**src/rtl/dds_pkg.sv**
```systemverilog
// Shared MIDI constants, parser state encoding and the note event record
// passed from the byte parser to the voice allocator.
package dds_pkg;

    localparam logic [3:0] MIDI_NOTE_ON  = 4'h9;
    localparam logic [3:0] MIDI_NOTE_OFF = 4'h8;
    localparam logic [7:0] RT_MIN        = 8'hF8;

    typedef enum logic [1:0] {
        P_IDLE,
        P_DATA1,
        P_DATA2
    } parser_state_e;

    typedef struct packed {
        logic       on;
        logic [6:0] note;
        logic [6:0] vel;
    } midi_event_t;

endpackage

```
**src/rtl/midi_note_parser.sv**
```systemverilog
// MIDI byte-stream parser: note-on/off with running status, realtime bytes
// transparent, emits a one-cycle event strobe after the velocity byte.
module midi_note_parser
    import dds_pkg::*;
#(
    parameter int unsigned MIDI_CH = 16
) (
    input  logic        clk,
    input  logic        reset,
    input  logic        byte_valid_i,
    input  logic [7:0]  byte_i,
    output logic        ready_o,
    output logic        ev_valid_o,
    output midi_event_t ev_o
);

    parser_state_e state_q;
    logic          rs_valid_q;
    logic [3:0]    rs_cmd_q;
    logic [6:0]    note_q;
    logic          ready_q;
    logic          ev_valid_q;
    midi_event_t   ev_q;

    logic accept;
    logic ch_ok;
    logic is_note_cmd;

    assign accept      = byte_valid_i & ready_q;
    assign ch_ok       = (MIDI_CH >= 16) || (byte_i[3:0] == 4'(MIDI_CH));
    assign is_note_cmd = (byte_i[7:4] == MIDI_NOTE_ON) || (byte_i[7:4] == MIDI_NOTE_OFF);

    always_ff @(posedge clk) begin
        if (reset) begin
            state_q    <= P_IDLE;
            rs_valid_q <= 1'b0;
            rs_cmd_q   <= '0;
            note_q     <= '0;
            ready_q    <= 1'b0;
            ev_valid_q <= 1'b0;
            ev_q       <= '0;
        end else begin
            ready_q    <= 1'b1;
            ev_valid_q <= 1'b0;
            if (accept && (byte_i < RT_MIN)) begin
                if (byte_i[7]) begin
                    if (is_note_cmd && ch_ok) begin
                        rs_valid_q <= 1'b1;
                        rs_cmd_q   <= byte_i[7:4];
                        state_q    <= P_DATA1;
                    end else begin
                        rs_valid_q <= 1'b0;
                        state_q    <= P_IDLE;
                    end
                end else begin
                    // A data byte in IDLE with running status restarts a message as its note byte.
                    case (state_q)
                        P_IDLE: begin
                            if (rs_valid_q) begin
                                note_q  <= byte_i[6:0];
                                state_q <= P_DATA2;
                            end
                        end
                        P_DATA1: begin
                            note_q  <= byte_i[6:0];
                            state_q <= P_DATA2;
                        end
                        P_DATA2: begin
                            ev_valid_q <= 1'b1;
                            ev_q.on    <= (rs_cmd_q == MIDI_NOTE_ON) && (byte_i[6:0] != 7'd0);
                            ev_q.note  <= note_q;
                            ev_q.vel   <= byte_i[6:0];
                            state_q    <= P_IDLE;
                        end
                        default: state_q <= P_IDLE;
                    endcase
                end
            end
        end
    end

    assign ready_o    = ready_q;
    assign ev_valid_o = ev_valid_q;
    assign ev_o       = ev_q;

endmodule

```
**src/rtl/poly_dds_voice_engine.sv**
```systemverilog
// Polyphonic DDS voice engine: voice allocation with round-robin stealing,
// per-tick sweep of one shared wavetable ROM and velocity-weighted mixing.
module poly_dds_voice_engine
    import dds_pkg::*;
#(
    parameter int unsigned NUM_VOICES = 8,
    parameter int unsigned PHASE_W    = 32,
    parameter int unsigned ADDR_W     = 10,
    parameter int unsigned WSEL_W     = 3,
    parameter int unsigned SAMPLE_W   = 24,
    parameter int unsigned OUT_W      = 8,
    parameter int unsigned SAMPLE_DIV = 101,
    parameter int unsigned MIDI_CH    = 16
) (
    input  logic                     clk,
    input  logic                     reset,
    input  logic                     midi_valid,
    input  logic [7:0]               midi_data,
    output logic                     midi_ready,
    output logic [6:0]               inc_note,
    input  logic [PHASE_W-1:0]       inc_word,
    input  logic [WSEL_W-1:0]        wave_sel,
    output logic [WSEL_W+ADDR_W-1:0] rom_addr,
    input  logic [SAMPLE_W-1:0]      rom_data,
    output logic [OUT_W-1:0]         sample_out,
    output logic                     sample_valid,
    output logic [NUM_VOICES-1:0]    voice_active,
    output logic [7:0]               led
);

    localparam int unsigned VIDX_W = $clog2(NUM_VOICES);
    localparam int unsigned ACC_W  = SAMPLE_W + 7 + VIDX_W;
    localparam int unsigned PROD_W = SAMPLE_W + 7;
    localparam int unsigned CNT_W  = $clog2(SAMPLE_DIV);

    logic                  ev_valid;
    midi_event_t           ev;

    logic [NUM_VOICES-1:0] active_q;
    logic [6:0]            note_q  [NUM_VOICES];
    logic [6:0]            vel_q   [NUM_VOICES];
    logic [PHASE_W-1:0]    inc_q   [NUM_VOICES];
    logic [PHASE_W-1:0]    phase_q [NUM_VOICES];
    logic [VIDX_W-1:0]     steal_q;
    logic [CNT_W-1:0]      cnt_q;
    logic [WSEL_W-1:0]     wsel_q;
    logic [ACC_W-1:0]      acc_q;
    logic [ACC_W-1:0]      acc_d;
    logic [OUT_W-1:0]      sample_q;
    logic                  valid_q;
    logic [6:0]            led_q;

    midi_note_parser #(
        .MIDI_CH (MIDI_CH)
    ) u_parser (
        .clk          (clk),
        .reset        (reset),
        .byte_valid_i (midi_valid),
        .byte_i       (midi_data),
        .ready_o      (midi_ready),
        .ev_valid_o   (ev_valid),
        .ev_o         (ev)
    );

    logic              hit;
    logic              free;
    logic [VIDX_W-1:0] hit_idx;
    logic [VIDX_W-1:0] free_idx;
    logic [VIDX_W-1:0] tgt_idx;

    always_comb begin
        hit      = 1'b0;
        free     = 1'b0;
        hit_idx  = '0;
        free_idx = '0;
        for (int unsigned v = 0; v < NUM_VOICES; v++) begin
            if (!hit && active_q[v] && (note_q[v] == ev.note)) begin
                hit     = 1'b1;
                hit_idx = VIDX_W'(v);
            end
            if (!free && !active_q[v]) begin
                free     = 1'b1;
                free_idx = VIDX_W'(v);
            end
        end
        tgt_idx = hit ? hit_idx : (free ? free_idx : steal_q);
    end

    // Address phase of voice k is at count k; its ROM word returns at count k+1.
    logic              sweep_addr;
    logic              sweep_acc;
    logic [VIDX_W-1:0] addr_v;
    logic [VIDX_W-1:0] acc_v;
    logic [PROD_W-1:0] prod;

    assign sweep_addr = !reset && (cnt_q < CNT_W'(NUM_VOICES));
    assign sweep_acc  = (cnt_q != '0) && (cnt_q <= CNT_W'(NUM_VOICES));
    assign addr_v     = VIDX_W'(cnt_q);
    assign acc_v      = VIDX_W'(cnt_q - CNT_W'(1));

    always_comb begin
        prod  = PROD_W'(rom_data) * PROD_W'(vel_q[acc_v]);
        acc_d = acc_q + (active_q[acc_v] ? ACC_W'(prod) : '0);
    end

    assign rom_addr = sweep_addr
                    ? {((cnt_q == '0) ? wave_sel : wsel_q), phase_q[addr_v][PHASE_W-1 -: ADDR_W]}
                    : '0;

    always_ff @(posedge clk) begin
        if (reset) begin
            active_q <= '0;
            for (int unsigned v = 0; v < NUM_VOICES; v++) begin
                note_q[v]  <= '0;
                vel_q[v]   <= '0;
                inc_q[v]   <= '0;
                phase_q[v] <= '0;
            end
            steal_q  <= '0;
            cnt_q    <= '0;
            wsel_q   <= '0;
            acc_q    <= '0;
            sample_q <= '0;
            valid_q  <= 1'b0;
            led_q    <= '0;
        end else begin
            cnt_q   <= (cnt_q == CNT_W'(SAMPLE_DIV - 1)) ? '0 : cnt_q + CNT_W'(1);
            valid_q <= 1'b0;
            if (cnt_q == '0) begin
                acc_q  <= '0;
                wsel_q <= wave_sel;
            end
            if (sweep_acc) begin
                acc_q <= acc_d;
                if (active_q[acc_v]) begin
                    phase_q[acc_v] <= phase_q[acc_v] + inc_q[acc_v];
                end
                if (cnt_q == CNT_W'(NUM_VOICES)) begin
                    sample_q <= acc_d[ACC_W-1 -: OUT_W];
                    valid_q  <= 1'b1;
                end
            end
            // Placed after the sweep so an event on the voice being advanced overrides it.
            if (ev_valid) begin
                if (ev.on) begin
                    active_q[tgt_idx] <= 1'b1;
                    note_q[tgt_idx]   <= ev.note;
                    vel_q[tgt_idx]    <= ev.vel;
                    inc_q[tgt_idx]    <= inc_word;
                    phase_q[tgt_idx]  <= '0;
                    led_q             <= ev.vel;
                    if (!hit && !free) begin
                        steal_q <= (steal_q == VIDX_W'(NUM_VOICES - 1)) ? '0 : steal_q + VIDX_W'(1);
                    end
                end else begin
                    for (int unsigned v = 0; v < NUM_VOICES; v++) begin
                        if (active_q[v] && (note_q[v] == ev.note)) begin
                            active_q[v] <= 1'b0;
                            phase_q[v]  <= '0;
                        end
                    end
                end
            end
        end
    end

    assign inc_note     = ev.note;
    assign sample_out   = sample_q;
    assign sample_valid = valid_q;
    assign voice_active = active_q;
    assign led          = {1'b0, led_q};

endmodule
```
**config.mk**
```make
export PLATFORM = asap7
export DESIGN_NAME = poly_dds_voice_engine
export DESIGN_NICKNAME = d
export VERILOG_FILES = /design/src/rtl/dds_pkg.sv /design/src/rtl/midi_note_parser.sv /design/src/rtl/poly_dds_voice_engine.sv
export SDC_FILE = /design/constraint.sdc
export NUM_CORES = 2
export LEC_CHECK = 0
export BUFFER_PORTS_ARGS = -buffer_cell BUFx2_ASAP7_75t_R
export CAP_MARGIN = 20
export CELL_PAD_IN_SITES_DETAIL_PLACEMENT = 1
export CELL_PAD_IN_SITES_GLOBAL_PLACEMENT = 1
export CORE_MARGIN = 1.2
export CORE_UTILIZATION = 51
export CORNER = TC
export DETAILED_ROUTE_END_ITERATION = 6
export MAX_ROUTING_LAYER = M5
export PLACE_DENSITY_LB_ADDON = 0.1
export SYNTH_ARGS = -nofsm -noshare
export SYNTH_HDL_FRONTEND = slang
export SYNTH_HIERARCHICAL = 1
export SYNTH_MINIMUM_KEEP_SIZE = 0
export SYNTH_SLANG_ARGS = --single-unit
```
**constraint.sdc**
```tcl
# times in ps, capacitances in fF
create_clock -name clk -period 1437 [get_ports clk]
set_input_delay 287.4 -clock clk [delete_from_list [all_inputs] [get_ports clk]]
set_output_delay 287.4 -clock clk [all_outputs]
set_load 2 [all_outputs]
```
Word-level counts from Yosys, hierarchy flattened --
Memories as Yosys holds them, arrays and structs flattened. A register that Yosys moved wholly into a read port is not among the register bits. Index checks and enable logic that the tools add are counted.
Storage, ports and cells: register bits 102, bits in writable memories 624, input port bits 70, output and inout bits 46, logic and storage cells 334, memories kept 4
Memories:
- inc_q | depth 8, width 32, read ports 1, clocked after Yosys merged registers in 0, wr ports 8, RTL line poly_dds_voice_engine.sv:42 | logic [PHASE_W-1:0] inc_q [NUM_VOICES];
- phase_q | depth 8, width 32, read ports 2, clocked after Yosys merged registers in 1, wr ports 9, RTL line poly_dds_voice_engine.sv:43 | logic [PHASE_W-1:0] phase_q [NUM_VOICES];
- note_q | depth 8, width 7, read ports 8, clocked after Yosys merged registers in 0, wr ports 8, RTL line poly_dds_voice_engine.sv:40 | logic [6:0] note_q [NUM_VOICES];
- vel_q | depth 8, width 7, read ports 1, clocked after Yosys merged registers in 0, wr ports 8, RTL line poly_dds_voice_engine.sv:41 | logic [6:0] vel_q [NUM_VOICES];
Operators by class: add/subtract/negate cells 5, $mul 1, $lt $le $gt $ge 6, eq/ne operators 27, muxes and demuxes 131, bitwise operators 40, reductions and logical operators 96
Operators by type and width (number):
- 32-bit 2-to-1 mux | 10
- 1-bit 2-to-1 mux | 86
- 34-bit 2-to-1 mux | 2
- 32-bit OR reduction | 2
- 3-bit 2-to-1 mux | 21
- 7-bit == test | 8
- 1-bit logical AND | 35
- 34-bit by 31-bit adder with 34-bit output | 1
- 32-bit adder | 1
- 24-bit by 7-bit multiplier with 31-bit output | 1
- 31-bit 2-to-1 mux | 1
- 3-bit == test (second input constant) | 9
- 2-bit AND reduction | 12
- 1-bit logical NOT | 23
- 7-bit 2-to-1 mux | 3
- 2-bit nonzero test | 10
- 1-bit AND | 19
- 7-bit one-hot mux with 2 select lines | 1
- 7-bit nonzero test | 2
- 7-bit OR reduction | 2
- 13-bit 2-to-1 mux | 1
- 4-bit == test (second input constant) | 3
- 1-bit NOT | 12
- 3-bit AND reduction | 3
- other kinds (28) | 38

Longest topological paths before layout --
An unclocked memory read counts as a cell.
depth after elaboration 39, mapped depth 39, depth with buffers taken out 29

Modules after synthesis --
Netlist, hierarchy kept.
By module, submodules not included:
- poly_dds_voice_engine | instances 1, cells an instance 5153, area an instance 647.148 um2, sequential area each 202.662 um2
- midi_note_parser | instances 1, cells an instance 139, area an instance 18.298 um2, sequential area each 9.040 um2

Worst setup path after synthesis --
Ideal clock, no wire load.
path kind reg-to-reg, start point reg cnt_q[1], end point reg acc_q[28], setup time 20.5 ps, data arrival time 1276.1 ps, required time 1416.5 ps, slack 140.4 ps, cell stages (with the launch flop) 38, path buffers 12, clock period less this slack 1296.6 ps, path through DFFHQNx1 -> BUFx4f -> BUFx6f -> BUFx6f -> BUFx3 -> BUFx3 -> BUFx2 -> BUFx3 -> BUFx3 -> BUFx2 -> BUFx2 -> OA211x2 -> OR3x1 -> OA21x2 -> BUFx2 -> BUFx2 -> AND2x2 -> FAx1 -> (+2 left out) -> INVx1 -> FAx1 -> INVx1 -> FAx1 -> OA211x2 -> OR2x2 -> OR3x1 -> OAI21x1 -> AOI21x1 -> OA211x2 -> AO21x1 -> XNOR2x2 -> OA211x2 -> AO21x1 -> AO21x1 -> AO21x1 -> XOR2x2 -> AO32x1
On the way: word-level cells in the longest chain between the ends 6, elaborated cells between the ends (all ways) 13, classes of those cells add/sub (2); mul (1); order compare (1); mux (4); reduce/logical (4); memory (1)
RTL lines:
- start: declaration | RTL line poly_dds_voice_engine.sv:45 | logic [CNT_W-1:0] cnt_q;
- start signal: assignment | RTL line poly_dds_voice_engine.sv:127 | cnt_q <= (cnt_q == CNT_W'(SAMPLE_DIV - 1)) ? '0 : cnt_q + CNT_W'(1);
- 3-bit by 1-bit subtractor with 3-bit output | RTL line poly_dds_voice_engine.sv:99 | assign acc_v = VIDX_W'(cnt_q - CNT_W'(1));
- memory 8 x 7 bit or 1-bit binary-select mux with 3-bit select (tied branches)
- 24-bit by 7-bit multiplier with 31-bit output or 1-bit 2-to-1 mux (tied branches) | RTL line poly_dds_voice_engine.sv:102, poly_dds_voice_engine.sv:103
- 31-bit 2-to-1 mux | RTL line poly_dds_voice_engine.sv:103 | acc_d = acc_q + (active_q[acc_v] ? ACC_W'(prod) : '0);
- 34-bit by 31-bit adder with 34-bit output | RTL line poly_dds_voice_engine.sv:103
- 34-bit 2-to-1 mux | RTL line poly_dds_voice_engine.sv:133 | if (sweep_acc) begin
- end signal: assignment | RTL line poly_dds_voice_engine.sv:122 | acc_q <= '0;
- end signal: assignment | RTL line poly_dds_voice_engine.sv:130 | acc_q <= '0;
- end signal: assignment | RTL line poly_dds_voice_engine.sv:134 | acc_q <= acc_d;
- end: declaration | RTL line poly_dds_voice_engine.sv:47 | logic [ACC_W-1:0] acc_q;
Parallel ways exist; a longest one is shown, timed or not. The select of a mux whose other input is x is not followed. A chain may end at the register's enable or synchronous reset.

Worst setup path in the final report --
start point reg cnt_q[1], end point reg sample_q[6] (netlist: sample_out[6])
On the way: word-level cells in the longest chain between the ends 5, elaborated cells between the ends (all ways) 12, classes of those cells add/sub (2); mul (1); order compare (1); eq/ne (1); mux (3); reduce/logical (3); memory (1)
RTL lines:
- 3-bit by 1-bit subtractor with 3-bit output | RTL line poly_dds_voice_engine.sv:99
- memory 8 x 7 bit or 1-bit binary-select mux with 3-bit select (tied branches)
- 24-bit by 7-bit multiplier with 31-bit output or 1-bit 2-to-1 mux (tied branches) | RTL line poly_dds_voice_engine.sv:102, poly_dds_voice_engine.sv:103
- 31-bit 2-to-1 mux | RTL line poly_dds_voice_engine.sv:103
- 34-bit by 31-bit adder with 34-bit output | RTL line poly_dds_voice_engine.sv:103
- end signal: assignment | RTL line poly_dds_voice_engine.sv:139 | sample_q <= acc_d[ACC_W-1 -: OUT_W];
- end: declaration | RTL line poly_dds_voice_engine.sv:49 | logic [OUT_W-1:0] sample_q;
Parallel ways exist; a longest one is shown, timed or not. The select of a mux whose other input is x is not followed.

==> flow_summary.yaml <==
route:
  drt_first_pass_iters: 4
  wirelength_um: 16200
  wl_per_cell_um: 2.985
  vias_per_cell: 8.652
  wl_m2_um: 6652
  ant_nets: 0
  wl_m4_um: 1063
  routed-wl-m3_um: 8187
  vias: 46956
  drc: 0
  drt_iter0_drc: 1071
sta:
  fin_setup_tns_ps: 0
  finalCritPeriodShare_pct: 88.32
  skew_ps: 14.63
  hold_viol: 0
  max_freq_ghz: 0.7879
  maxSlewHeadroom_pct: 6.289
  setup_viol_count_final: 0
  tightestPinTransition_ps: 299.9
  hold_slack_ps: 53.03
  finalCriticalPeriod_ps: 1269
  rsz0062_at_grt: "false"
  drv_slew: 0
  setup_slack_ps: 167.9
floorplanning:
  core-area_mm2: 0.001295
  rows: 133
  dieArea_mm2: 0.001484
  start_util_pct: 51.37
  die_w_um: 38.52
  die_y_um: 38.52
  ios: 116
cts:
  cts_tree: "done"
  clock_path_buffers: 3
  path_clk_slew_ps: 17
  clk-insertion-delay-late_ps: 108
  cts-root-buf: "BUFx8"
  cts_max_level: 2
  clock_sinks: 726
  cts_setup_buffers: 0
  numCtsBuffers: 43
  ctsResizeCount: 0
  hold_buffers: 0
global_routing:
  grt_use_total_pct: 16.65
  grt_overflow_total: 0
  grt_start_max_net_pins: 131
  grt_pass1_vias: 42938
  grt_pass1_wl_um: 24360
synthesis:
  ys.flop_type: "DFFHQNx1"
  synth_nets: 5480
  ys_types: 50
  synth-adder-area-share_pct: 4.586
  netlist.area_leader.share_pct: 31.81
  yosysTopAreaCell: "DFFHQNx1"
  synthMostInstantiatedCell: "DFFHQNx1"
  ys_warn_count: 33
  synthTopCellsByArea: "DFFHQNx1, OA21x2, OAI21x1"
  synth-simple-area-share_pct: 17.90
  syn_area_um2: 665.4
  synth_compound_area_share_pct: 31.57
  avgSynthCellArea_um2: 0.1257
  synth_comb_area_leader: "compound AO/OA/AOI/OAI gates"
  synth-xor-area-share_pct: 5.142
  async_flop_share_pct: 0
  ys_seq_area_share_pct: 31.81
  netlist_instances: 5292
  synth-seq-cells: 726
  synthTopCellsByCount: "DFFHQNx1, INVx1, OA21x2"
placed_design:
  dpl_worst_slack_ps: 163.1
  gp_congestion: 0.6290
  io_buffers: 114
  dp_hpwl_um: 9981
worst_setup_path:
  critPathArrivalTime_ps: 1358
  endpoint_kind: "register"
  crit_type: "register to register"
  required_ps: 1526
  cp_max_fo: 33
  startpoint_type: "register"
pwr:
  p_sw_uw: 818.0
  clkPwrFrac_pct: 22.2
  switching_share_pct: 38.31
  p_leak_uw: 0.6696
  vdd_drop_max_mv: 1.556
  p_seq_share_pct: 29.9
  powerDensity_mw_per_mm2: 3168
  intPower_uw: 1317
  p_comb_share_pct: 48.0
  power_uw: 2135
finish:
  multiInputGateArea_um2: 394.0
  seq_area_um2: 211.8
  syn_to_final_growth_pct: 1.297
  fin_nets: 5248
  drive_gt1_share_pct: 36.83
  antennaDiodeCount: 0
  final_core_util_pct: 52.04
  fillers: 8751
min_path:
  hp-class: "register to register"
flow_run:
  drv_cap: 0
run_status:
  outcome: "completed"
worst paths after layout:
check	slack [ps]	cells after the start	startpoint	end
max	168	26	cnt_q[1]	sample_out[6]
min reg2reg	53	1	acc_q[8]	acc_q[8]
min	53	1	acc_q[8]	acc_q[8]
max reg2reg	168	26	cnt_q[1]	sample_out[6]
layout make-up:
type | instances | share of cell area (%)
multi-input cells | 3525 | 58.45
flip-flops and latches | 726 | 31.41
inverters | 605 | 3.945
clock buffers | 70 | 2.541
repair buffers | 158 | 2.001
well taps | 333 | 1.441
clock inverters | 9 | 0.2055
tie cells | 1 | 0.006489
per-stage QoR:
step | area (um^2) | cells
floorplan | 665.4 | 5292
global placement | 655.6 | 5348
detailed placement | 655.6 | 5348
CTS | 674.1 | 5427
global route | 674.1 | 5427
finish | 674.1 | 5427
routing by layer:
layer,vias up,global-route usage (%),share of wire (%)
M7,-,-,0
M4,209,1.449,6.6
M1,17328,-,-
M2,27455,31.30,41
M3,1964,27.41,51
M6,0,-,0
M5,0,1.648,1.8
cell families (layout without fill, tap and decap cells):
| group | after synthesis | count (layout) |
|---|---|---|
| adder cells (fa/ha/maj) | 167 | 167 |
| flip-flops | 726 | 726 |
| XOR/XNOR | 213 | 213 |
| other | 1 | 1 |
| AO/OA/AOI/OAI | 1816 | 1816 |
| AND/OR/NAND/NOR | 1329 | 1329 |
| buffers and inverters | 1040 | 842 |
sequential cells by signal, summed over array words and instances, names as in the netlist, 2 cells and up:
signal	flops
sample_out	8
led_q	7
cnt_q	7
voice_active	8
u_parser/rs_cmd_q	4
inc_q	256
u_parser/state_q	2
u_parser/ev_o	15
wsel_q	3
phase_q	256
vel_q	56
steal_q	3
note_q	56
acc_q	34
u_parser/note_q	7
power groups by stage:
stage          clock (uW)  combinational [uW]  sequential [uW]
3_3_place_gp            0                1010              658
2_1_floorplan           0                 923              656
3_5_place_dp            0                1020              658
4_1_cts               478                1020              638
5_1_grt               495                1070              637
6_report              473                1020              637
critical path: stages (launching register included):
cell	delay, ps
DFFHQNx3	118
AND2x4	46
XNOR2x1	48
NAND3x1	109
AND3x1	54
FAx1	43
INVx1	20
FAx1	43
INVx1	20
FAx1	41
INVx1	20
FAx1	123
FAx1	61
INVx1	28
MAJx2	37
OA21x2	33
OR3x1	36
AND4x1	31
AO221x1	35
OA211x2	41
AO221x1	32
AO21x1	28
AO21x1	29
AO221x2	42
AOI21x1	51
OA21x2	39
AO32x1	23
cell usage in the layout (no fill, tap or decap), types with 4 or more instances in the layout:
| cell | instances |
|---|---|
| OR3x1 | 131 |
| AO32x1 | 110 |
| AOI211x1 | 8 |
| AOI21x1 | 27 |
| OR5x1 | 11 |
| AO22x1 | 76 |
| INVx3 | 4 |
| BUFx16f | 39 |
| OA21x2 | 475 |
| OA211x2 | 314 |
| BUFx4f | 10 |
| XNOR2x2 | 136 |
| AO221x1 | 28 |
| AO211x2 | 16 |
| OAI22x1 | 162 |
| FAx1 | 118 |
| NAND3x1 | 12 |
| MAJx2 | 49 |
| BUFx3 | 28 |
| INVx1 | 601 |
| AO21x1 | 193 |
| DFFHQNx1 | 724 |
| XNOR2x1 | 4 |
| XOR2x2 | 73 |
| AND4x1 | 21 |
| OR4x1 | 21 |
| AND3x1 | 115 |
| NOR2x1 | 83 |
| NOR3x1 | 8 |
| NAND2x1 | 370 |
| AO31x2 | 7 |
| BUFx10 | 13 |
| OR2x2 | 85 |
| AND5x1 | 8 |
| AND2x2 | 460 |
| BUFx8 | 6 |
| BUFx6f | 11 |
| BUFx2 | 120 |
| OAI21x1 | 382 |
No activity file was read; power rests on OpenSTA's default activity.
